This run uses the IHP SG13G2 PDK with a modified .lib file. The gates' delay, capacitance and power values were changed, so the results differ from those of the original IHP SG13G2. The other PDK files (.lef, .gds, wire RC) are unchanged.

[config.mk]
export PLATFORM = ihp-sg13g2
export DESIGN_NAME = subword_scheduler
export DESIGN_NICKNAME = d
export VERILOG_FILES = /design/src/rtl/subword_scheduler.sv
export SDC_FILE = /design/constraint.sdc
export NUM_CORES = 1
export LEC_CHECK = 0
export ABC_CLOCK_PERIOD_IN_PS = 2050
export BUFFER_PORTS_ARGS = -buffer_cell sg13g2_buf_4
export CAP_MARGIN = 10
export CORE_MARGIN = 17
export CORE_UTILIZATION = 48
export DETAILED_ROUTE_END_ITERATION = 8
export LIB_FILES = /design/modified/sg13g2_stdcell_typ_1p20V_25C.lib
export PLACE_DENSITY = 0.78
export SLEW_MARGIN = 25
export SYNTH_ARGS = -nofsm -noshare
export SYNTH_HDL_FRONTEND = slang
export SYNTH_SLANG_ARGS = --single-unit
export TNS_END_PERCENT = 30
[constraint.sdc]
create_clock -name Clk -period 2.05 [get_ports Clk]
set_input_delay 0.41 -clock Clk [delete_from_list [all_inputs] [get_ports Clk]]
set_output_delay 0.41 -clock Clk [all_outputs]
set_load 0.02 [all_outputs]
[src/rtl/subword_scheduler.sv]
// -----------------------------------------------------------------------------
// subword_scheduler
//
// Shares one multi-cycle dual-rail SubWord unit between two requesters
// (key expansion on port 0, round datapath on port 1). A job is accepted in
// IDLE, then runs one precharge (spacer) cycle, four evaluate cycles stepping
// the SubWord phase counter 0..3, and one capture cycle. The result is
// registered and reported one cycle later. The whole job takes 7 cycles from
// Ack to Res_Valid.
//
// Ports
//   Clk, Reset                    clock; synchronous active-high reset
//   ReqN_Valid, ReqN_Word_T/F     requester N pending flag and dual-rail operand
//   ReqN_Ack                      one-cycle accept pulse for requester N
//   Sw_Multi_Cycle_State          SubWord phase (0..3)
//   Sw_In_T / Sw_In_F             SubWord dual-rail input (all zero = spacer)
//   Sw_Flipflop_Ind               SubWord mode: 0 = precharge, 1 = evaluate
//   Sw_Out_T / Sw_Out_F           SubWord dual-rail output
//   Res_Valid, Res_Id             result strobe and owning requester
//   Res_Word_T / Res_Word_F       registered dual-rail result
//   Rail_Err                      sticky dual-rail check failure flag
// -----------------------------------------------------------------------------
module subword_scheduler #(
  parameter int WORD = 32
) (
  input  logic            Clk,
  input  logic            Reset,
  input  logic            Req0_Valid,
  input  logic [WORD-1:0] Req0_Word_T,
  input  logic [WORD-1:0] Req0_Word_F,
  input  logic            Req1_Valid,
  input  logic [WORD-1:0] Req1_Word_T,
  input  logic [WORD-1:0] Req1_Word_F,
  output logic            Req0_Ack,
  output logic            Req1_Ack,
  output logic [1:0]      Sw_Multi_Cycle_State,
  output logic [WORD-1:0] Sw_In_T,
  output logic [WORD-1:0] Sw_In_F,
  output logic            Sw_Flipflop_Ind,
  input  logic [WORD-1:0] Sw_Out_T,
  input  logic [WORD-1:0] Sw_Out_F,
  output logic            Res_Valid,
  output logic            Res_Id,
  output logic [WORD-1:0] Res_Word_T,
  output logic [WORD-1:0] Res_Word_F,
  output logic            Rail_Err
);

  typedef enum logic [1:0] {
    IDLE  = 2'd0,
    PRECH = 2'd1,
    EVAL  = 2'd2,
    CAPT  = 2'd3
  } state_t;

  // A valid dual-rail word has exactly one rail high on every bit.
  function automatic logic rail_ok(input logic [WORD-1:0] t, input logic [WORD-1:0] f);
    return ((t ^ f) == {WORD{1'b1}});
  endfunction

  state_t          state_r, state_s;
  logic [1:0]      cnt_r, cnt_s;
  logic            ptr_r, ptr_s;
  logic            win_r, win_s;
  logic [WORD-1:0] op_t_r, op_t_s;
  logic [WORD-1:0] op_f_r, op_f_s;
  logic            grant0_s, grant1_s;

  logic            sw_ffi_r, sw_ffi_s;
  logic [1:0]      sw_mcs_r, sw_mcs_s;
  logic [WORD-1:0] sw_t_r, sw_t_s;
  logic [WORD-1:0] sw_f_r, sw_f_s;

  logic            res_valid_r, res_valid_s;
  logic            res_id_r, res_id_s;
  logic [WORD-1:0] res_t_r, res_t_s;
  logic [WORD-1:0] res_f_r, res_f_s;
  logic            rail_err_r, rail_err_s;

  // Next-state, round-robin arbitration and operand capture.
  always_comb begin
    state_s  = state_r;
    cnt_s    = cnt_r;
    ptr_s    = ptr_r;
    win_s    = win_r;
    op_t_s   = op_t_r;
    op_f_s   = op_f_r;
    grant0_s = 1'b0;
    grant1_s = 1'b0;
    case (state_r)
      IDLE: begin
        if (Req0_Valid || Req1_Valid) begin
          // Under contention the requester that did not win last time goes first.
          if (Req0_Valid && Req1_Valid) begin
            win_s = ~ptr_r;
          end else begin
            win_s = Req1_Valid;
          end
          ptr_s    = win_s;
          grant0_s = ~win_s;
          grant1_s = win_s;
          if (win_s) begin
            op_t_s = Req1_Word_T;
            op_f_s = Req1_Word_F;
          end else begin
            op_t_s = Req0_Word_T;
            op_f_s = Req0_Word_F;
          end
          state_s = PRECH;
        end else begin
          state_s = IDLE;
        end
      end
      PRECH: begin
        state_s = EVAL;
        cnt_s   = 2'd0;
      end
      EVAL: begin
        // The counter stays at 3 through CAPT so the phase output holds there.
        if (cnt_r == 2'd3) begin
          state_s = CAPT;
        end else begin
          cnt_s = cnt_r + 2'd1;
        end
      end
      CAPT: begin
        state_s = IDLE;
        cnt_s   = 2'd0;
      end
      default: begin
        state_s = IDLE;
        cnt_s   = 2'd0;
      end
    endcase
  end

  // SubWord drive for the coming cycle plus result capture and rail check.
  always_comb begin
    sw_ffi_s    = 1'b0;
    sw_mcs_s    = 2'd0;
    sw_t_s      = {WORD{1'b0}};
    sw_f_s      = {WORD{1'b0}};
    res_valid_s = 1'b0;
    res_id_s    = res_id_r;
    res_t_s     = res_t_r;
    res_f_s     = res_f_r;
    rail_err_s  = rail_err_r;
    case (state_s)
      EVAL, CAPT: begin
        sw_ffi_s = 1'b1;
        sw_mcs_s = cnt_s;
        sw_t_s   = op_t_s;
        sw_f_s   = op_f_s;
      end
      default: begin
        // IDLE and PRECH present the all-zero spacer so no S-box toggles.
        sw_ffi_s = 1'b0;
      end
    endcase
    if (state_r == CAPT) begin
      res_valid_s = 1'b1;
      res_id_s    = win_r;
      res_t_s     = Sw_Out_T;
      res_f_s     = Sw_Out_F;
      if (!rail_ok(Sw_Out_T, Sw_Out_F)) begin
        rail_err_s = 1'b1;
      end else begin
        rail_err_s = rail_err_r;
      end
    end else begin
      res_valid_s = 1'b0;
    end
  end

  // Acks answer the requester in the same cycle; a Reset cycle never acks.
  always_comb begin
    Req0_Ack = 1'b0;
    Req1_Ack = 1'b0;
    if (!Reset) begin
      Req0_Ack = grant0_s;
      Req1_Ack = grant1_s;
    end else begin
      Req0_Ack = 1'b0;
      Req1_Ack = 1'b0;
    end
  end

  // State, operand, SubWord drive and result registers.
  always_ff @(posedge Clk) begin
    if (Reset) begin
      state_r     <= IDLE;
      cnt_r       <= 2'd0;
      ptr_r       <= 1'b1;
      win_r       <= 1'b0;
      op_t_r      <= {WORD{1'b0}};
      op_f_r      <= {WORD{1'b0}};
      sw_ffi_r    <= 1'b0;
      sw_mcs_r    <= 2'd0;
      sw_t_r      <= {WORD{1'b0}};
      sw_f_r      <= {WORD{1'b0}};
      res_valid_r <= 1'b0;
      res_id_r    <= 1'b0;
      res_t_r     <= {WORD{1'b0}};
      res_f_r     <= {WORD{1'b0}};
      rail_err_r  <= 1'b0;
    end else begin
      state_r     <= state_s;
      cnt_r       <= cnt_s;
      ptr_r       <= ptr_s;
      win_r       <= win_s;
      op_t_r      <= op_t_s;
      op_f_r      <= op_f_s;
      sw_ffi_r    <= sw_ffi_s;
      sw_mcs_r    <= sw_mcs_s;
      sw_t_r      <= sw_t_s;
      sw_f_r      <= sw_f_s;
      res_valid_r <= res_valid_s;
      res_id_r    <= res_id_s;
      res_t_r     <= res_t_s;
      res_f_r     <= res_f_s;
      rail_err_r  <= rail_err_s;
    end
  end

  assign Sw_Flipflop_Ind      = sw_ffi_r;
  assign Sw_Multi_Cycle_State = sw_mcs_r;
  assign Sw_In_T              = sw_t_r;
  assign Sw_In_F              = sw_f_r;
  assign Res_Valid            = res_valid_r;
  assign Res_Id               = res_id_r;
  assign Res_Word_T           = res_t_r;
  assign Res_Word_F           = res_f_r;
  assign Rail_Err             = rail_err_r;

endmodule

[ihp-sg13g2_excerpts/config.mk]
# Excerpt of ihp-sg13g2/config.mk
# A value set with ?= is a default, which the design's own settings replace.
export DONT_USE_CELLS += \
sg13g2_lgcp_1 \
sg13g2_sighold \
sg13g2_slgcp_1 \
sg13g2_dfrbp_2
export IO_PLACER_V ?= Metal2
export IO_PLACER_H ?= Metal3
export MIN_ROUTING_LAYER    ?= Metal2
export MAX_ROUTING_LAYER    ?= Metal5
[ihp-sg13g2_excerpts/tech.lef]
# Excerpt of ihp-sg13g2/lef/sg13g2_tech.lef
LAYER Metal1
  TYPE ROUTING ;
  DIRECTION HORIZONTAL ;
  PITCH 0.42 ;
  WIDTH 0.16 ;
END Metal1
LAYER Metal2
  TYPE ROUTING ;
  DIRECTION VERTICAL ;
  PITCH 0.48 ;
  WIDTH 0.20 ;
END Metal2
LAYER Metal3
  TYPE ROUTING ;
  DIRECTION HORIZONTAL ;
  PITCH 0.42 ;
  WIDTH 0.20 ;
END Metal3
LAYER Metal4
  TYPE ROUTING ;
  DIRECTION VERTICAL ;
  PITCH 0.48 ;
  WIDTH 0.20 ;
END Metal4
LAYER Metal5
  TYPE ROUTING ;
  DIRECTION HORIZONTAL ;
  PITCH 0.42 ;
  WIDTH 0.20 ;
END Metal5
# Excerpt of ihp-sg13g2/lef/sg13g2_stdcell.lef
SITE CoreSite
  CLASS CORE ;
  SIZE 0.48 BY 3.78 ;
END CoreSite
[ihp-sg13g2_excerpts/setRC.tcl]
# Excerpt of ihp-sg13g2/setRC.tcl
# Resistance in kohm and capacitance in pF, per um of wire. Final timing uses extracted values instead.
set_layer_rc -layer Metal2 -resistance 2.53519E-03 -capacitance 1.69121E-04
set_layer_rc -layer Metal3 -resistance 1.54329E-03 -capacitance 1.82832E-04
set_layer_rc -layer Metal4 -resistance 6.31424E-04 -capacitance 1.66454E-04
set_layer_rc -layer Metal5 -resistance 6.84051E-04 -capacitance 8.57431E-05
set_wire_rc -signal -resistance 2.07259E-03 -capacitance 1.73072E-04
set_wire_rc -clock -resistance 2.48603E-03 -capacitance 1.44812E-04
[ihp-sg13g2_excerpts/modified/cells.lib]
/* modified .lib (not the original values) */
/* An excerpt, not the whole library; the values are the modified ones that the flow read. Cells:
   for some kinds of gate, the type with the most total area after synthesis of run 1. It also
   covers part of the worst setup path after synthesis of run 1. Delay tables are given for some
   arcs of that path, cut to the rows and columns near its slews and loads. The other tables are
   samples, cut to their first index points. Everything else is left out. */
/* /design/modified/sg13g2_stdcell_typ_1p20V_25C.lib (modified) */
library (sg13g2_stdcell_typ_1p20V_25C) {
  delay_model : table_lookup;
  capacitive_load_unit (1,pf);
  leakage_power_unit : "1pW";
  time_unit : "1ns";
  voltage_unit : "1V";
  nom_voltage : 1.2;
  power_lut_template (POWER_7x7ds1) {
    variable_1 : input_transition_time;
    variable_2 : total_output_net_capacitance;
  }
  lu_table_template (TIMING_DELAY_7x7ds1) {
    variable_1 : input_net_transition;
    variable_2 : total_output_net_capacitance;
  }
  power_lut_template (passive_POWER_7x1ds1) {
    variable_1 : input_transition_time;
  }
  cell (sg13g2_a22oi_1) {
    area : 10.8486;
    cell_leakage_power : 140.254;
    pin (Y) {
      direction : "output";
      function : "!((A1*A2)+(B1*B2))";
      timing () {
        related_pin : "A1";
        timing_sense : negative_unate;
        timing_type : combinational;
        cell_rise (TIMING_DELAY_7x7ds1) {
          index_1 ("0.0186, 0.0966");
          index_2 ("0.001, 0.0234, 0.039");
          values ( \
            "0.0427195, 0.146585, 0.217835", \
            "0.0648021, 0.172896, 0.244442" \
          );
        }
      }
      internal_power () {
        related_pin : "B2";
        rise_power (POWER_7x7ds1) {
          index_1 ("0.0186, 0.0966, 0.174");
          index_2 ("0.001, 0.0234, 0.039");
          values ( \
            "0.00332402, 0.0036379, 0.00362275", \
            "0.00298387, 0.00334745, 0.00342506", \
            "0.00305118, 0.00332251, 0.00331155" \
          );
        }
      }
    }
    pin (A1) {
      direction : "input";
      capacitance : 0.00229667;
      rise_capacitance : 0.00227962;
      fall_capacitance : 0.00231372;
    }
    pin (A2) {
      direction : "input";
      capacitance : 0.00229081;
      rise_capacitance : 0.00232882;
      fall_capacitance : 0.0022528;
    }
    pin (B1) {
      direction : "input";
      capacitance : 0.00224802;
      rise_capacitance : 0.00234954;
      fall_capacitance : 0.00214652;
    }
    pin (B2) {
      direction : "input";
      capacitance : 0.00223139;
      rise_capacitance : 0.0022783;
      fall_capacitance : 0.00218448;
    }
  }
  cell (sg13g2_and2_1) {
    area : 9.072;
    cell_leakage_power : 155.499;
    pin (X) {
      direction : "output";
      function : "(A*B)";
      internal_power () {
        related_pin : "B";
        rise_power (POWER_7x7ds1) {
          index_1 ("0.0186, 0.0966, 0.174");
          index_2 ("0.001, 0.0234");
          values ( \
            "0.00770789, 0.00810488", \
            "0.00746471, 0.00782009", \
            "0.00742041, 0.00771665" \
          );
        }
      }
    }
    pin (A) {
      direction : "input";
      capacitance : 0.00183064;
      rise_capacitance : 0.00183195;
      fall_capacitance : 0.00182933;
    }
    pin (B) {
      direction : "input";
      capacitance : 0.00182601;
      rise_capacitance : 0.00186444;
      fall_capacitance : 0.00178757;
    }
  }
  cell (sg13g2_and3_1) {
    area : 12.7008;
    pin (X) {
      direction : "output";
      function : "(A*B*C)";
      timing () {
        related_pin : "C";
        timing_sense : positive_unate;
        timing_type : combinational;
        cell_rise (TIMING_DELAY_7x7ds1) {
          index_1 ("0.0186, 0.0966");
          index_2 ("0.001, 0.0234, 0.039");
          values ( \
            "0.100907, 0.174758, 0.217981", \
            "0.12936, 0.203851, 0.246979" \
          );
        }
      }
    }
    pin (A) {
      direction : "input";
      capacitance : 0.00182572;
      rise_capacitance : 0.00182059;
      fall_capacitance : 0.00183084;
    }
    pin (B) {
      direction : "input";
      capacitance : 0.00181038;
      rise_capacitance : 0.0018407;
      fall_capacitance : 0.00178005;
    }
    pin (C) {
      direction : "input";
      capacitance : 0.00181619;
      rise_capacitance : 0.00185516;
      fall_capacitance : 0.00177721;
    }
  }
  cell (sg13g2_buf_16) {
    area : 45.36;
    cell_leakage_power : 1066.75;
    pin (X) {
      direction : "output";
      function : "A";
      timing () {
        related_pin : "A";
        timing_sense : positive_unate;
        timing_type : combinational;
        cell_rise (TIMING_DELAY_7x7ds1) {
          index_1 ("0.0186, 0.0966");
          index_2 ("0.001, 0.3744");
          values ( \
            "0.0666038, 0.154631", \
            "0.111396, 0.200843" \
          );
        }
      }
    }
    pin (A) {
      direction : "input";
      capacitance : 0.0124464;
      rise_capacitance : 0.0126551;
      fall_capacitance : 0.0122377;
    }
  }
  cell (sg13g2_buf_8) {
    area : 23.5872;
    pin (X) {
      direction : "output";
      function : "A";
      timing () {
        related_pin : "A";
        timing_sense : positive_unate;
        timing_type : combinational;
        cell_rise (TIMING_DELAY_7x7ds1) {
          index_1 ("0.0186, 0.0966");
          index_2 ("0.001, 0.1872, 0.312");
          values ( \
            "0.0664858, 0.153166, 0.205368", \
            "0.111477, 0.199557, 0.251581" \
          );
        }
      }
    }
    pin (A) {
      direction : "input";
      capacitance : 0.00625302;
      rise_capacitance : 0.00635746;
      fall_capacitance : 0.00614859;
    }
  }
  cell (sg13g2_dfrbpq_1) {
    area : 48.9888;
    cell_leakage_power : 362.466;
    pin (Q) {
      direction : "output";
      function : "IQ";
      timing () {
        related_pin : "CLK";
        timing_sense : non_unate;
        timing_type : rising_edge;
        cell_rise (TIMING_DELAY_7x7ds1) {
          index_1 ("0.0186, 0.0966");
          index_2 ("0.001, 0.0234");
          values ( \
            "0.126613, 0.17946", \
            "0.157045, 0.210359" \
          );
        }
      }
    }
    pin (CLK) {
      direction : "input";
      capacitance : 0.00213265;
      rise_capacitance : 0.0022864;
      fall_capacitance : 0.00195328;
      internal_power () {
        rise_power (passive_POWER_7x1ds1) {
          index_1 ("0.0186, 0.0966");
          values ( \
            "0.0100526, 0.00970106" \
          );
        }
      }
    }
    pin (D) {
      direction : "input";
      capacitance : 0.00109311;
      rise_capacitance : 0.00108534;
      fall_capacitance : 0.00110088;
    }
    pin (RESET_B) {
      direction : "input";
      capacitance : 0.00391673;
      rise_capacitance : 0.00392437;
      fall_capacitance : 0.00391035;
    }
    ff (IQ,IQN) {
      clear : "RESET_B'";
      clocked_on : "CLK";
      next_state : "D";
    }
  }
  cell (sg13g2_inv_1) {
    area : 5.4432;
    cell_leakage_power : 54.8128;
    pin (Y) {
      direction : "output";
      function : "!(A)";
      timing () {
        related_pin : "A";
        timing_sense : negative_unate;
        timing_type : combinational;
        cell_rise (TIMING_DELAY_7x7ds1) {
          index_1 ("0.0186, 0.0966, 0.174");
          index_2 ("0.001, 0.0234, 0.039");
          values ( \
            "0.0150122, 0.0619747, 0.09354", \
            "0.0290784, 0.0929867, 0.12581", \
            "0.0361053, 0.117552, 0.154203" \
          );
        }
      }
    }
    pin (A) {
      direction : "input";
      capacitance : 0.00252336;
      rise_capacitance : 0.0025689;
      fall_capacitance : 0.00247782;
    }
  }
  cell (sg13g2_mux2_1) {
    area : 18.144;
    cell_leakage_power : 169.974;
    pin (X) {
      direction : "output";
      function : "(!S*A0)+(S*A1)";
      timing () {
        related_pin : "A0";
        timing_sense : positive_unate;
        timing_type : combinational;
        cell_rise (TIMING_DELAY_7x7ds1) {
          index_1 ("0.0186, 0.0966, 0.174");
          index_2 ("0.001, 0.0234, 0.039");
          values ( \
            "0.0762072, 0.144328, 0.187146", \
            "0.110464, 0.178905, 0.221816", \
            "0.133775, 0.203078, 0.246127" \
          );
        }
      }
    }
    pin (A0) {
      direction : "input";
      capacitance : 0.00186297;
      rise_capacitance : 0.00189142;
      fall_capacitance : 0.00183451;
    }
    pin (A1) {
      direction : "input";
      capacitance : 0.00193269;
      rise_capacitance : 0.00196102;
      fall_capacitance : 0.00190435;
    }
    pin (S) {
      direction : "input";
      capacitance : 0.00338371;
      rise_capacitance : 0.00341472;
      fall_capacitance : 0.0033527;
    }
  }
  cell (sg13g2_nand2_1) {
    area : 7.2576;
    cell_leakage_power : 64.184;
    pin (Y) {
      direction : "output";
      function : "!(A*B)";
      timing () {
        related_pin : "B";
        timing_sense : negative_unate;
        timing_type : combinational;
        cell_rise (TIMING_DELAY_7x7ds1) {
          index_1 ("0.0186, 0.0966, 0.174");
          index_2 ("0.001, 0.0234, 0.039");
          values ( \
            "0.0201241, 0.0685801, 0.101487", \
            "0.0396998, 0.101439, 0.13529", \
            "0.0501128, 0.127756, 0.165264" \
          );
        }
      }
    }
    pin (A) {
      direction : "input";
      capacitance : 0.0024819;
      rise_capacitance : 0.00251777;
      fall_capacitance : 0.00244603;
    }
    pin (B) {
      direction : "input";
      capacitance : 0.00256118;
      rise_capacitance : 0.00266259;
      fall_capacitance : 0.00245977;
    }
  }
  cell (sg13g2_nor2b_1) {
    area : 9.072;
    pin (Y) {
      direction : "output";
      function : "!(A+!B_N)";
      timing () {
        related_pin : "B_N";
        timing_sense : positive_unate;
        timing_type : combinational;
        cell_rise (TIMING_DELAY_7x7ds1) {
          index_1 ("0.0186, 0.0966");
          index_2 ("0.001, 0.0234");
          values ( \
            "0.0848309, 0.239775", \
            "0.124406, 0.279642" \
          );
        }
      }
    }
    pin (A) {
      direction : "input";
      capacitance : 0.00254343;
      rise_capacitance : 0.00260772;
      fall_capacitance : 0.00247913;
    }
    pin (B_N) {
      direction : "input";
      capacitance : 0.00197136;
      rise_capacitance : 0.00199763;
      fall_capacitance : 0.00194509;
    }
  }
  cell (sg13g2_nor4_1) {
    area : 10.8864;
    cell_leakage_power : 108.74;
    pin (Y) {
      direction : "output";
      function : "!(A+B+C+D)";
    }
    pin (A) {
      direction : "input";
      capacitance : 0.00259847;
      rise_capacitance : 0.00256859;
      fall_capacitance : 0.00262835;
    }
    pin (B) {
      direction : "input";
      capacitance : 0.00261261;
      rise_capacitance : 0.00260467;
      fall_capacitance : 0.00262054;
    }
    pin (C) {
      direction : "input";
      capacitance : 0.00258593;
      rise_capacitance : 0.00259797;
      fall_capacitance : 0.00257388;
    }
    pin (D) {
      direction : "input";
      capacitance : 0.00246435;
      rise_capacitance : 0.00254428;
      fall_capacitance : 0.00238444;
    }
  }
  cell (sg13g2_o21ai_1) {
    area : 9.072;
    cell_leakage_power : 87.3816;
    pin (Y) {
      direction : "output";
      function : "!((A1+A2)*B1)";
      timing () {
        related_pin : "A1";
        timing_sense : negative_unate;
        timing_type : combinational;
        cell_rise (TIMING_DELAY_7x7ds1) {
          index_1 ("0.0186, 0.0966, 0.174");
          index_2 ("0.001, 0.0234");
          values ( \
            "0.0534732, 0.178902", \
            "0.0762786, 0.204826", \
            "0.0911072, 0.227012" \
          );
        }
      }
    }
    pin (A1) {
      direction : "input";
      capacitance : 0.00310183;
      rise_capacitance : 0.00318705;
      fall_capacitance : 0.00301661;
    }
    pin (A2) {
      direction : "input";
      capacitance : 0.00307335;
      rise_capacitance : 0.00324534;
      fall_capacitance : 0.00290137;
    }
    pin (B1) {
      direction : "input";
      capacitance : 0.00295286;
      rise_capacitance : 0.00303565;
      fall_capacitance : 0.00287007;
    }
  }
  cell (sg13g2_tiehi) {
    area : 7.2576;
    cell_leakage_power : 51.0982;
    pin (L_HI) {
      direction : "output";
      function : "1";
    }
  }
  cell (sg13g2_xnor2_1) {
    area : 14.5152;
    cell_leakage_power : 188.924;
    pin (Y) {
      direction : "output";
      function : "!(A^B)";
      timing () {
        related_pin : "A";
        timing_sense : non_unate;
        timing_type : combinational;
        cell_rise (TIMING_DELAY_7x7ds1) {
          index_1 ("0.0186, 0.0966, 0.174");
          index_2 ("0.001, 0.0234");
          values ( \
            "0.055484, 0.190143", \
            "0.0835766, 0.222955", \
            "0.101028, 0.251294" \
          );
        }
      }
    }
    pin (A) {
      direction : "input";
      capacitance : 0.00399147;
      rise_capacitance : 0.00401504;
      fall_capacitance : 0.00396791;
    }
    pin (B) {
      direction : "input";
      capacitance : 0.0036127;
      rise_capacitance : 0.00362782;
      fall_capacitance : 0.00359758;
    }
  }
}
Results with the modified .lib:
---- After elaboration in Yosys (flattened, before gate mapping) ----
Cells that the tools add are included.
storage, ports and cells
  bits in registers ....................... 204
  output and inout bits ................... 136
cells by class
  add/subtract/negate cells ............... 1
  equality and inequality tests ........... 7
  mux-type cells .......................... 22
  bitwise gates (word level) .............. 5
  reduce and logical (&&, ||, !) cells .... 8
operators by type and width
  operator                                                                count
  32-bit two-way mux                                                      6
  32-bit equality test (second input constant)                            1
  32-bit bitwise XOR                                                      1
  1-bit two-way mux                                                       12
  2-bit equality test (second input constant)                             5
  2-bit one-hot mux with 4 select lines                                   1
  2-bit OR reduction                                                      3
  2-bit two-way mux                                                       2
  1-bit inverter                                                          4
  2-bit one-hot mux with 2 select lines                                   1
  2-bit AND reduction                                                     2
  2-bit by 1-bit adder with 2-bit output (second input constant)          1
  2-bit by 1-bit equality test with 1-bit output (second input constant)  1
  2-bit logical NOT                                                       1
  1-bit logical AND                                                       1
  1-bit logical OR                                                        1

---- Depth between registers and ports, before layout ----
Gate-level depths: netlist of run 1.
  depth after elaboration ................. 8
  mapped depth ............................ 9
  depth with buffers taken out ............ 5

---- Least setup slack after synthesis of run 1 ----
No wires, ideal clock.
  path kind ............................... input to output
  from .................................... input port Req0_Valid
  to ...................................... output port Req1_Ack
  arrival time ............................ 1038 ps
  required time ........................... 1640 ps
  path slack .............................. 602 ps
  cell stages on the path ................. 6
  path buffers ............................ 3
  path through ............................ nand2_1 -> and3_1 -> buf_8 -> buf_16 -> buf_16 -> nor2b_1
between the ends
  word-level cells in the longest chain between the ends .. 7
  elaborated cells on any way between the ends .. 8
  those cells by class .................... mux: 6; reduce/logical: 2
ends and longest elaborated chain
  item                   line  RTL
  start: declaration     28    input logic Req0_Valid,
  1-bit logical AND      94    if (Req0_Valid && Req1_Valid) begin
  1-bit two-way mux      94
  1-bit two-way mux      92    if (Req0_Valid || Req1_Valid) begin
  1-bit two-way mux      90    case (state_r)
  1-bit two-way mux (*)  92
  1-bit two-way mux (*)  90
  1-bit two-way mux (*)  179   if (!Reset) begin
  end: declaration       35    output logic Req1_Ack,
Every way passes the cells marked *; elsewhere a longest branch is shown, timed or not. The select of a mux whose other input is x is not followed.

---- Worst setup path after layout of run 1 ----
  from .................................... register state_r[1]
  to ...................................... output port Req1_Ack
between the ends
  word-level cells in the longest chain between the ends .. 3
ends and longest elaborated chain
  item                      line  RTL
  start: declaration        61    state_t state_r, state_s;
  start signal: assignment  207   state_r <= state_s;
  2-bit logical NOT         90
  1-bit two-way mux         90
  1-bit two-way mux         179
No other way between the ends.

---- Use of the excerpt's cells after synthesis of run 1 ----
instances and area
  cell type                      count  area of all instances (um2)
  dfrbpq_1                       203    9944.7
  a22oi_1                        127    1377.8
  and2_1                         66     598.8
  nand2_1                        78     566.1
  xnor2_1                        33     479.0
  inv_1                          67     364.7
  buf_16                         7      317.5
  buf_8                          12     283.0
  nor4_1                         9      98.0
  o21ai_1                        5      45.4
  mux2_1                         2      36.3
  nor2b_1                        3      27.2
  and3_1                         2      25.4
  tiehi                          1      7.3
  types not in the excerpt (12)  168    1627.5
  total                          783    15798.6

---- Slew, load and delay along the worst setup path after synthesis of run 1 ----
No wires, ideal clock.
start of the path
  path kind ............................... input to output
  arrival at the input port ............... 0.4100 ns
arc by arc
  cell type  arc       edges         input transition (ns)  load (pF)  arc delay (ns)  arrival at the output (ns)
  nand2_1    B -> Y    fall -> rise  0.0000                 0.0037     0.0210          0.4310
  and3_1     C -> X    rise -> rise  0.0201                 0.0064     0.1191          0.5501
  buf_8      A -> X    rise -> rise  0.0443                 0.0155     0.0881          0.6382
  buf_16     A -> X    rise -> rise  0.0268                 0.0766     0.0892          0.7273
  buf_16     A -> X    rise -> rise  0.0395                 0.0422     0.0883          0.8157
  nor2b_1    B_N -> Y  rise -> rise  0.0302                 0.0200     0.2222          1.0378
at the end point
  arrival time ............................ 1.0378 ns
  required time ........................... 1.6400 ns
  path slack .............................. 0.6022 ns

Results with the modified .lib:
==> results of run 1 <==
## worst max-delay path by stage
stage                             end                  start
2_1_floorplan                Req1_Ack             Req0_Valid
3_3_place_gp   Sw_In_F[18]$_SDFF_PP0_             Req0_Valid
3_5_place_dp   Sw_In_F[15]$_SDFF_PP0_             Req0_Valid
4_1_cts                      Req1_Ack  state_r[1]$_SDFF_PP0_
5_1_grt                      Req1_Ack  state_r[1]$_SDFF_PP0_
6_report                     Req1_Ack  state_r[1]$_SDFF_PP0_
## flip-flops by register name (all words and copies together) (netlist names)
| signal | count |
|---|---|
| win_r | 1 |
| ptr_r | 1 |
| Res_Valid | 1 |
| op_f_r | 32 |
| Res_Id | 1 |
| Res_Word_T | 32 |
| Sw_In_T | 32 |
| cnt_r | 2 |
| op_t_r | 32 |
| state_r | 2 |
| Sw_Multi_Cycle_State | 2 |
| Sw_In_F | 32 |
| Res_Word_F | 32 |
| Rail_Err | 1 |
## power by group
group	switching, uW	internal, uW
clock	929	3300
sequential	62.0	5230
combinational	570	748
total	1560	9280
## layout by cell type (no fill, tap or decap), drive strengths merged
master  instances
nor2            6
and2           66
nand2b          4
nor2b           3
inv            68
mux2            2
tiehi         203
xnor2          33
a21oi          68
nor4            9
o21ai           5
nand4           3
dfrbpq        203
and3            2
buf           449
a22oi         127
nor3            3
nand2         125
## layout make-up
type	instances	area [um2]	share of cell area, %
tie cells	203	1470	6.36
repair buffers	415	5420	23.4
multi-input cells	456	4540	19.6
clock buffers	34	1430	6.18
inverters	68	372	1.60
flip-flops and latches	203	9940	42.9
## per-stage QoR
step                      utilization [%]  power [uW]  hold slack (ns)  area (um2)  setup slack, ns
after floorplan                         -        6100            0.208       17300            0.602
after global placement               67.6        6620            0.214       21700            0.498
after detailed placement             67.6        6650            0.221       21700            0.433
after CTS                            72.1       10900            0.209       23200            0.305
after global routing                 72.1       11100            0.202       23200            0.223
final                                72.1       10800            0.228       23200            0.345
## logic make-up (layout without fill, tap and decap cells)
group / Yosys count / count (layout)
AOI/OAI and AO/OA: 200 / 200
xor gates and xnor gates: 33 / 33
buffers and inverters: 123 / 517
DFF: 203 / 203
muxes: 2 / 2
other: 1 / 203
and+or+nand+nor: 221 / 221
## routing by layer
layer	track usage [%]	share of wire (%)	routed length (um)
Metal2	28.9	56	21700
Metal3	15.3	41	15700
Metal4	0.295	3.2	1260
Metal5	0	0	0
## worst reg2reg max path, stage delays in order, from the launching register on
cell      delay, ns
dfrbpq_1       0.20
nor2_2         0.14
and3_1         0.29
buf_1          0.25
buf_1          0.28
nand2_2        0.08
nand2_1        0.03
and2_1         0.08
==> key figures, run 1 <==
Clock tree
  – CTS Root Cell: buf_8
  – Clock Pin Slew Worst Setup and Hold Paths: 0.03 ns
  – CTS tree: done
  – CTS buffer count: 31
  – CTS H-tree lvls: 2
  – Worst skew pair latency: 0.33 ns
  – Post-cts resize count: 0
  – Postcts setup bufs: 0
  – CTS Buffer Depth: 3
  – Clk sinks: 203
  – CTS Hold Bufs: 0

Place
  – IO buf count: 331
  – HPWL reported at the end of detailed placement: 32,100 um
  – Post-Place Cells: 1,345
  – Global placer's final weighted congestion: 0.581

Synth
  – Synth unique cells: 26
  – Synth warn: 1
  – Area leader, netlist: dfrbpq_1
  – Synth Cell Area: 15,800 um2
  – Predominant post-synthesis flop cell: dfrbpq_1
  – Synth Register Bits: 203
  – Compound-Gate Fraction of Synth Area: 12.9%
  – Share of the synthesized area in the top cell type: 62.9%
  – Top cells by area, synth: dfrbpq_1 63%, a22oi_1 8.7%, a21oi_1 3.9%
  – Xor and xnor area share after synthesis: 3.03%
  – Largest family of logic cells by synthesized area: compound AO/OA/AOI/OAI gates
  – Mapped Avg Cell Area: 20.2 um2
  – Post-synthesis sequential area ratio: 62.9%
  – Top-count cell post-synth: dfrbpq_1
  – Post-synthesis mux area share: 0.230%
  – Post-Syn Instances: 783
  – Most frequent cells after synthesis: 203 x dfrbpq_1, 127 x a22oi_1, 78 x nand2_1, 68 x a21oi_1, 67 x inv_1
  – Simple-gate portion of the synthesized area: 12.5%

Worst setup path
  – CP endpoint kind: output pin
  – Slowest CP cell: and3_1
  – Flop2flop setup slack: 0.60 ns
  – Worst Path Arrival: 1.30 ns
  – Max incr delay on CP: 0.29 ns
  – Worst-path maximum fanout: 8
  – CP bufs+invs: 1
  – Startpoint Class: flip-flop
  – Levels on crit path: 4
  – Crit-path cells: nor2_2, and3_1, nor2b_1, buf_4
  – Critical path type: flip-flop to output pin
  – Reg2reg path depth: 7
  – CP delay by family, top: simple AND/OR/NAND/NOR gates
  – Worst reg2reg startpoint: state_r[1]$_SDFF_PP0_
  – FF-to-FF End: Sw_In_F[15]$_SDFF_PP0_
  – Critical path data required time: 1.64 ns

Global route
  – Gr usage total: 10.8%
  – Number of global-route vias before repair: 7,496
  – Grt ovf: 0
  – First-pass GRT wire length: 56,400 um
  – Largest net degree at the start of global routing: 9
  – Initial antenna violation count: 0

Floorplan
  – Die area: 46,400 um2
  – Core Region: 32,100 um2
  – Chip width: 215 um
  – I/O Pins: 332
  – Die Height: 215 um
  – Row count: 47
  – Tap cells: 0
  – Starting Density: 49.2%

Timing
  – F_max: 586 MHz
  – Min Clock Period, post-route: 1.71 ns
  – Final period util: 83.2%
  – Worst-margin pin slew: 0.321 ns
  – Max Transition Viols Final: 0
  – Final Hold Fails: 0
  – Max-fanout violation count: 0
  – Setup tns final: 0 ns
  – Slew headroom: 87.2%
  – Setup violators final: 0
  – RSZ-0062 raised after global routing: no
  – Worst Skew: 0.0103 ns

Pwr
  – Static leakage: 0.631 uW
  – Power per cell area: 468 nW/um2
  – Worst vdd ir: 9.75 mV

Routing
  – Vias: 7,283
  – Post-DR wirelength/cell: 28.1 um
  – DR vias/cell: 5.28
  – DR pass1 iterations: 5
  – Routed wire length: 38,700 um
  – Post-route DRC: 0
  – Antenna Nets Post-Route: 0
  – Initial DRC Count: 402

Finish
  – Post-route insts no fill: 1,379
  – Filler cell count: 1,440
  – Nets: 1,574
  – P&R area growth vs syn: 46.7%
  – Share of layout cells above drive strength 1: 30.2%
  – N_diodes: 0

Hold path
  – HP Class: flip-flop to flip-flop
  – WHS Path Cells: 1
  – Beginning of the worst hold path: op_t_r[31]$_SDFF_PP0_
  – Worst hold endpoint: Sw_In_T[31]$_SDFF_PP0_

Run status
  – Status: complete, no violations

Run
  – Maxcap violations: 0
(Power assumes the default switching activity.)
==> run 2: changes to the inputs <==
--- a/config.mk
+++ b/config.mk
@@ -5,7 +5,7 @@
 export SDC_FILE = /design/constraint.sdc
 export NUM_CORES = 1
 export LEC_CHECK = 0
-export ABC_CLOCK_PERIOD_IN_PS = 2050
+export ABC_CLOCK_PERIOD_IN_PS = 1700
 export BUFFER_PORTS_ARGS = -buffer_cell sg13g2_buf_4
 export CAP_MARGIN = 10
 export CORE_MARGIN = 17
==> constraint.sdc (replaced) <==
create_clock -name Clk -period 1.7 [get_ports Clk]
set_input_delay 0.34 -clock Clk [delete_from_list [all_inputs] [get_ports Clk]]
set_output_delay 0.34 -clock Clk [all_outputs]
set_load 0.02 [all_outputs]
Results with the modified .lib:
==> key figures, run 2 (same netlist as run 1, synthesis figures left out) <==
Run status
  – Status: complete, no violations

Pwr
  – Static leakage: 0.633 uW (+0.41%)
  – P_int: 11,200 uW (+21%)
  – Comb power frac: 12.2% (about the same)
  – Power per cell area: 565 nW/um2 (+21%)
  – Worst vdd ir: 21.4 mV (+120%)
  – Sw Pwr: 1890 uW (+21%)
  – Seq pwr share: 48.8% (about the same)
  – Clock power share: 39.1% (about the same)
  – Switch share: 14.4% (+0.031 points)

Floorplan
  – Die Height: 215 um (unchanged)
  – Die area: 46,400 um2 (unchanged)
  – Core Region: 32,100 um2 (unchanged)
  – Starting Density: 49.2% (unchanged)
  – Row count: 47 (unchanged)
  – I/O Pins: 332 (unchanged)
  – Chip width: 215 um (unchanged)
  – Tap cells: 0 (unchanged)

Finish
  – Most common cell after layout, fill and taps aside: buf_4
  – FF+latch area: 9940 um2 (unchanged)
  – Nets: 1,571 (-0.19%)
  – Final design utilization: 72.1% (about the same)
  – P&R area growth vs syn: 46.6% (about the same)
  – Multi-input gate area: 4540 um2 (unchanged)
  – Filler cell count: 1,438 (-0.14%)
  – Most frequent cells in the layout: 331 x buf_4, 203 x dfrbpq_1, 203 x tiehi
  – N_diodes: 0 (unchanged)
  – Share of layout cells above drive strength 1: 30.8% (+0.57 points)

Routing
  – Routed wire length: 38,100 um (-1.5%)
  – Metal3 WL: 15,900 um (+1.1%)
  – Vias: 7,178 (-1.4%)
  – Metal4 wire len: 1020 um (-19%)
  – Post-route DRC: 0 (unchanged)
  – Post-DR wirelength/cell: 27.7 um (-1.3%)
  – Metal2 Wirelength: 21,200 um (-2.4%)
  – DR pass1 iterations: 5 (unchanged)
  – DR vias/cell: 5.22 (-1.2%)
  – Initial DRC Count: 434 (+8.0%)
  – Antenna Nets Post-Route: 0 (unchanged)

Global route
  – Gr usage total: 10.7% (-0.10 points)
  – First-pass GRT wire length: 55,600 um (-1.4%)
  – Number of global-route vias before repair: 7,479 (-0.23%)
  – Initial antenna violation count: 0 (unchanged)
  – Largest net degree at the start of global routing: 9 (unchanged)
  – Grt ovf: 0 (unchanged)

Clock tree
  – Clock Pin Slew Worst Setup and Hold Paths: 0.03 ns (about the same)
  – Postcts setup bufs: 0 (unchanged)
  – CTS H-tree lvls: 2 (unchanged)
  – Clk sinks: 203 (unchanged)
  – CTS buffer count: 31 (unchanged)
  – Post-cts resize count: 0 (unchanged)
  – CTS Root Cell: buf_8
  – CTS tree: done
  – CTS Buffer Depth: 3 (unchanged)
  – CTS Hold Bufs: 0 (unchanged)
  – Worst skew pair latency: 0.33 ns (about the same)

Run
  – Maxcap violations: 0 (unchanged)

Worst setup path
  – Critical path type: flip-flop to output pin
  – Max incr delay on CP: 0.25 ns (-0.04 ns)
  – CP bufs+invs: 1 (unchanged)
  – CP delay by family, top: simple AND/OR/NAND/NOR gates
  – Critical path data required time: 1.36 ns (-0.28 ns)
  – Startpoint Class: flip-flop
  – Worst-path maximum fanout: 8 (unchanged)
  – CP endpoint kind: output pin
  – Crit-path cells: nor2_2, and3_1, nor2b_1, buf_4
  – Worst Path Arrival: 1.24 ns (-0.06 ns)
  – Slowest CP cell: and3_1

Timing
  – Final period util: 92.9%
  – Max-fanout violation count: 0 (unchanged)
  – Final Hold Fails: 0 (unchanged)
  – Min Clock Period, post-route: 1.58 ns
  – RSZ-0062 raised after global routing: no
  – Worst Skew: 0.00863 ns (-0.00162 ns)
  – Max Transition Viols Final: 0 (unchanged)
  – Slew headroom: 86.8% (-0.37 points)
  – Setup violators final: 0 (unchanged)
  – Worst-margin pin slew: 0.331 ns (+0.00922 ns)
  – Setup tns final: 0 ns (unchanged)
  – F_max: 633 MHz

Place
  – IO buf count: 331 (unchanged)
  – HPWL reported at the end of detailed placement: 31,700 um (-1.3%)
  – Global placer's final weighted congestion: 0.577 (-0.72%)

Hold path
  – HP Class: input port to flip-flop
==> run 2: cell count changes in the layout (fill, tap and decap cells not counted) <==
cell / previous run / this run
buf_2: 2 / 9
buf_1: 82 / 72
==> run 2: path summary, 6_finish.rpt <==
kind	slack (ns)	endpoint	cells after the start	startpoint
max	0.12	Req1_Ack	4	state_r[1]$_SDFF_PP0_
min	0.16	op_t_r[19]$_SDFF_PP0_	3	Req1_Word_T[19]
max reg2reg	0.28	Sw_In_F[17]$_SDFF_PP0_	7	state_r[1]$_SDFF_PP0_
min reg2reg	0.21	Sw_In_T[31]$_SDFF_PP0_	1	op_t_r[31]$_SDFF_PP0_
==> run 2: metrics by stage <==
stage | cell area (um2) | power, uW | hold WS (ns) | setup WS, ns | instances
2_1_floorplan | 17300 | 7360 | 0.208 | 0.391 | 985
3_3_place_gp | 21700 | 7980 | 0.211 | 0.238 | 1342
3_5_place_dp | 21700 | 8010 | 0.220 | 0.238 | 1342
4_1_cts | 23200 | 13100 | 0.142 | 0.0832 | 1376
5_1_grt | 23200 | 13400 | 0.133 | 0.0148 | 1376
6_report | 23200 | 13100 | 0.161 | 0.120 | 1376
==> run 2: final cells by class <==
cell class,instances,area share (%)
clock buffers,34,6.19
inverters,68,1.61
multi-input cells,456,19.6
flip-flops and latches,203,42.9
tie cells,203,6.36
repair buffers,412,23.3
==> run 2: layer usage <==
layer / global-route usage, % / part of all wire, % / vias to the layer above
Metal5: 0 / 0 / -
Metal1: - / - / 3798
Metal4: 0.314 / 2.7 / 0
Metal3: 15.8 / 42 / 114
Metal2: 27.8 / 56 / 3266
==> run 2: power by group through the flow <==
stage                     logic [uW]  clock network [uW]  registers, uW
after CTS                       1580                5160           6380
after global placement          1550                   0           6430
after global routing            1720                5320           6400
after floorplan                  853                   0           6500
after detailed placement        1570                   0           6430
final                           1590                5110           6380
==> run 2: worst reg2reg max path: cells and delay by family (launching register included) <==
kind / cells / stage delay [ns]
AOI/OAI and AO/OA: 1 / 0.12
DFF: 1 / 0.20
buffers and inverters: 2 / 0.51
and+or+nand+nor: 4 / 0.52
==> run 3: changes to the inputs <==
--- a/config.mk
+++ b/config.mk
@@ -11,6 +11,7 @@
 export CORE_MARGIN = 17
 export CORE_UTILIZATION = 48
 export DETAILED_ROUTE_END_ITERATION = 8
+export GPL_TIMING_DRIVEN = 0
 export LIB_FILES = /design/modified/sg13g2_stdcell_typ_1p20V_25C.lib
 export PLACE_DENSITY = 0.78
 export SLEW_MARGIN = 25
Results with the modified .lib:
==> key figures, run 3 (same netlist as run 1, synthesis figures left out) <==
Timing
  – Setup tns final: 0 ns (unchanged)
  – Max Transition Viols Final: 0 (unchanged)
  – Final period util: 94.0% (+1.1 points)
  – Worst-margin pin slew: 0.334 ns (+0.00388 ns)
  – Final Hold Fails: 0 (unchanged)
  – Min Clock Period, post-route: 1.60 ns (+0.0190 ns)
  – Fin worst setup slack: 0.101 ns (-0.0190 ns)
  – F_max: 625 MHz (-1.2%)
  – Worst Skew: 0.00738 ns (-0.00126 ns)
  – RSZ-0062 raised after global routing: no
  – Max-fanout violation count: 0 (unchanged)
  – Slew headroom: 86.7% (-0.15 points)
  – Setup violators final: 0 (unchanged)

Finish
  – Share of layout cells above drive strength 1: 32.8% (+2.0 points)
  – Post-route insts no fill: 1,404 (+2.0%)
  – P&R area growth vs syn: 51.8%
  – Final design utilization: 74.6% (+2.6 points)
  – Most common cell after layout, fill and taps aside: buf_4
  – N_diodes: 0 (unchanged)
  – Filler cell count: 1,355 (-5.8%)
  – Nets: 1,599 (+1.8%)
  – Final instance area: 24,000 um2 (+3.5%)
  – Most frequent cells in the layout: 336 x buf_4, 203 x tiehi, 201 x dfrbpq_1

Global route
  – Grt ovf: 0 (unchanged)
  – Largest net degree at the start of global routing: 9 (unchanged)
  – Number of global-route vias before repair: 7,758 (+3.7%)
  – Gr usage total: 11.5% (+0.85 points)
  – First-pass GRT wire length: 59,400 um (+6.9%)
  – Initial antenna violation count: 0 (unchanged)

Run status
  – Status: complete, no violations

Worst setup path
  – Reg2reg path depth: 10 (+3)
  – CP endpoint kind: output pin
  – Worst-path maximum fanout: 8 (unchanged)
  – Critical path data required time: 1.36 ns (about the same)
  – Startpoint Class: flip-flop
  – Worst Path Arrival: 1.26 ns (+0.02 ns)
  – Critical path type: flip-flop to output pin
  – FF-to-FF End: Sw_In_T[1]$_SDFF_PP0_
  – Flop2flop setup slack: 0.15 ns (-0.13 ns)
  – Worst reg2reg startpoint: state_r[1]$_SDFF_PP0_

Pwr
  – Sw Pwr: 1960 uW (+3.9%)
  – Worst vdd ir: 35.7 mV (+67%)
  – Power per cell area: 561 nW/um2 (-0.66%)
  – Seq pwr share: 47.4% (-1.4 points)
  – Comb power frac: 14.4% (+2.2 points)
  – Switch share: 14.6% (+0.14 points)
  – Clock power share: 38.2% (-0.9 points)
  – Static leakage: 0.611 uW (-3.5%)
  – P_int: 11,500 uW (+2.7%)

Place
  – HPWL reported at the end of detailed placement: 33,600 um (+6.0%)
  – Placed inst area: 22,400 um2 (+3.2%)
  – Global placer's final weighted congestion: 0.582 (+0.78%)
  – Pre-CTS WS: -0.618 ns (-0.856 ns)
  – Post-Place Cells: 1,365 (+1.7%)
  – IO buf count: 330 (-0.30%)

Hold path
  – Beginning of the worst hold path: Req1_Word_T[25]
  – WHS Path Cells: 3 (unchanged)
  – Worst hold endpoint: op_t_r[25]$_SDFF_PP0_
  – HP Class: input port to flip-flop

Floorplan
  – Core Region: 32,100 um2 (unchanged)
  – Starting Density: 49.2% (unchanged)
  – Die Height: 215 um (unchanged)
  – Tap cells: 0 (unchanged)
  – Die area: 46,400 um2 (unchanged)
  – Chip width: 215 um (unchanged)
  – I/O Pins: 332 (unchanged)
  – Row count: 47 (unchanged)

Clock tree
  – CTS tree: done
  – CTS Root Cell: buf_8
  – CTS H-tree lvls: 2 (unchanged)
  – CTS buffer count: 31 (unchanged)
  – Worst skew pair latency: 0.34 ns (about the same)
  – Clk sinks: 203 (unchanged)
  – CTS Buffer Depth: 3 (unchanged)
  – Clock Pin Slew Worst Setup and Hold Paths: 0.03 ns (about the same)

Routing
  – Post-DR wirelength/cell: 29.1 um (+5.1%)
  – Vias: 7,370 (+2.7%)
  – DR vias/cell: 5.25 (+0.63%)
  – Post-route DRC: 0 (unchanged)
  – DR pass1 iterations: 4 (-1)
  – Antenna Nets Post-Route: 0 (unchanged)
  – Routed wire length: 40,900 um (+7.3%)
  – Initial DRC Count: 379 (-13%)

Run
  – Maxcap violations: 0 (unchanged)
==> run 3: cell types whose count changed in the layout (fill, tap and decap cells not counted), sizes merged <==
cell and change:
buf +28
==> run 3: final cells by class <==
type	count	area (um2)	area share (%)
clock buffer	34	1430	5.97
sequential	203	9950	41.5
multi-input combinational	456	4550	18.9
tie	203	1470	6.14
inverter	68	372	1.55
buffer	51	847	3.53
timing repair buffer	389	5370	22.4
==> run 3: how the worst max path moves through the flow <==
| stage | start | end | slack, ns | cells after the start |
|---|---|---|---|---|
| 5_1_grt | state_r[0]$_SDFF_PP0_ | Req0_Ack | 0.002 | 8 |
| 3_5_place_dp | Req0_Valid | Req1_Ack | -0.62 | 10 |
| 2_1_floorplan | state_r[1]$_SDFF_PP0_ | Req1_Ack | 0.39 | 7 |
| 6_report | state_r[1]$_SDFF_PP0_ | Req0_Ack | 0.10 | 8 |
| 4_1_cts | state_r[1]$_SDFF_PP0_ | Req0_Ack | 0.02 | 8 |
| 3_3_place_gp | Req0_Valid | Req1_Ack | 0.20 | 8 |
==> run 3: what timing repair did <==
item,in CTS,in global routing
pin swaps,3,3
setup endpoints to repair,80,14
hold buffers,0,0
setup buffers,6,3
gates resized for setup,20,5
==> run 3: worst max-delay path: stages (launching register included) <==
cell and delay (ns):
dfrbpq_2 0.15, nor2_2 0.08, and3_1 0.14, buf_8 0.09, buf_16 0.08, buf_16 0.08, buf_16 0.08, nor2b_2 0.12
buf_8 0.11
==> run 3: metrics by stage <==
stage          hold slack [ns]  power [uW]
4_1_cts                  0.138       13500
6_report                 0.156       13500
3_5_place_dp             0.218        8320
5_1_grt                  0.125       13800
2_1_floorplan            0.208        7360
3_3_place_gp             0.214        8200
==> run 3: power groups by stage <==
stage | Clock (uW) | Sequential, uW | Combinational (uW)
2_1_floorplan | 0 | 6500 | 853
3_3_place_gp | 0 | 6420 | 1780
3_5_place_dp | 0 | 6430 | 1890
4_1_cts | 5160 | 6380 | 1930
5_1_grt | 5330 | 6390 | 2090
6_report | 5140 | 6380 | 1940
==> run 3: routing by layer <==
| metal | track usage [%] | vias to the layer above | wire length [um] |
|---|---|---|---|
| Metal2 | 29.6 | 3373 | 22000 |
| Metal5 | 0 | - | 4 |
| Metal3 | 17.4 | 139 | 17500 |
| Metal1 | - | 3856 | - |
| Metal4 | 0.371 | 2 | 1310 |
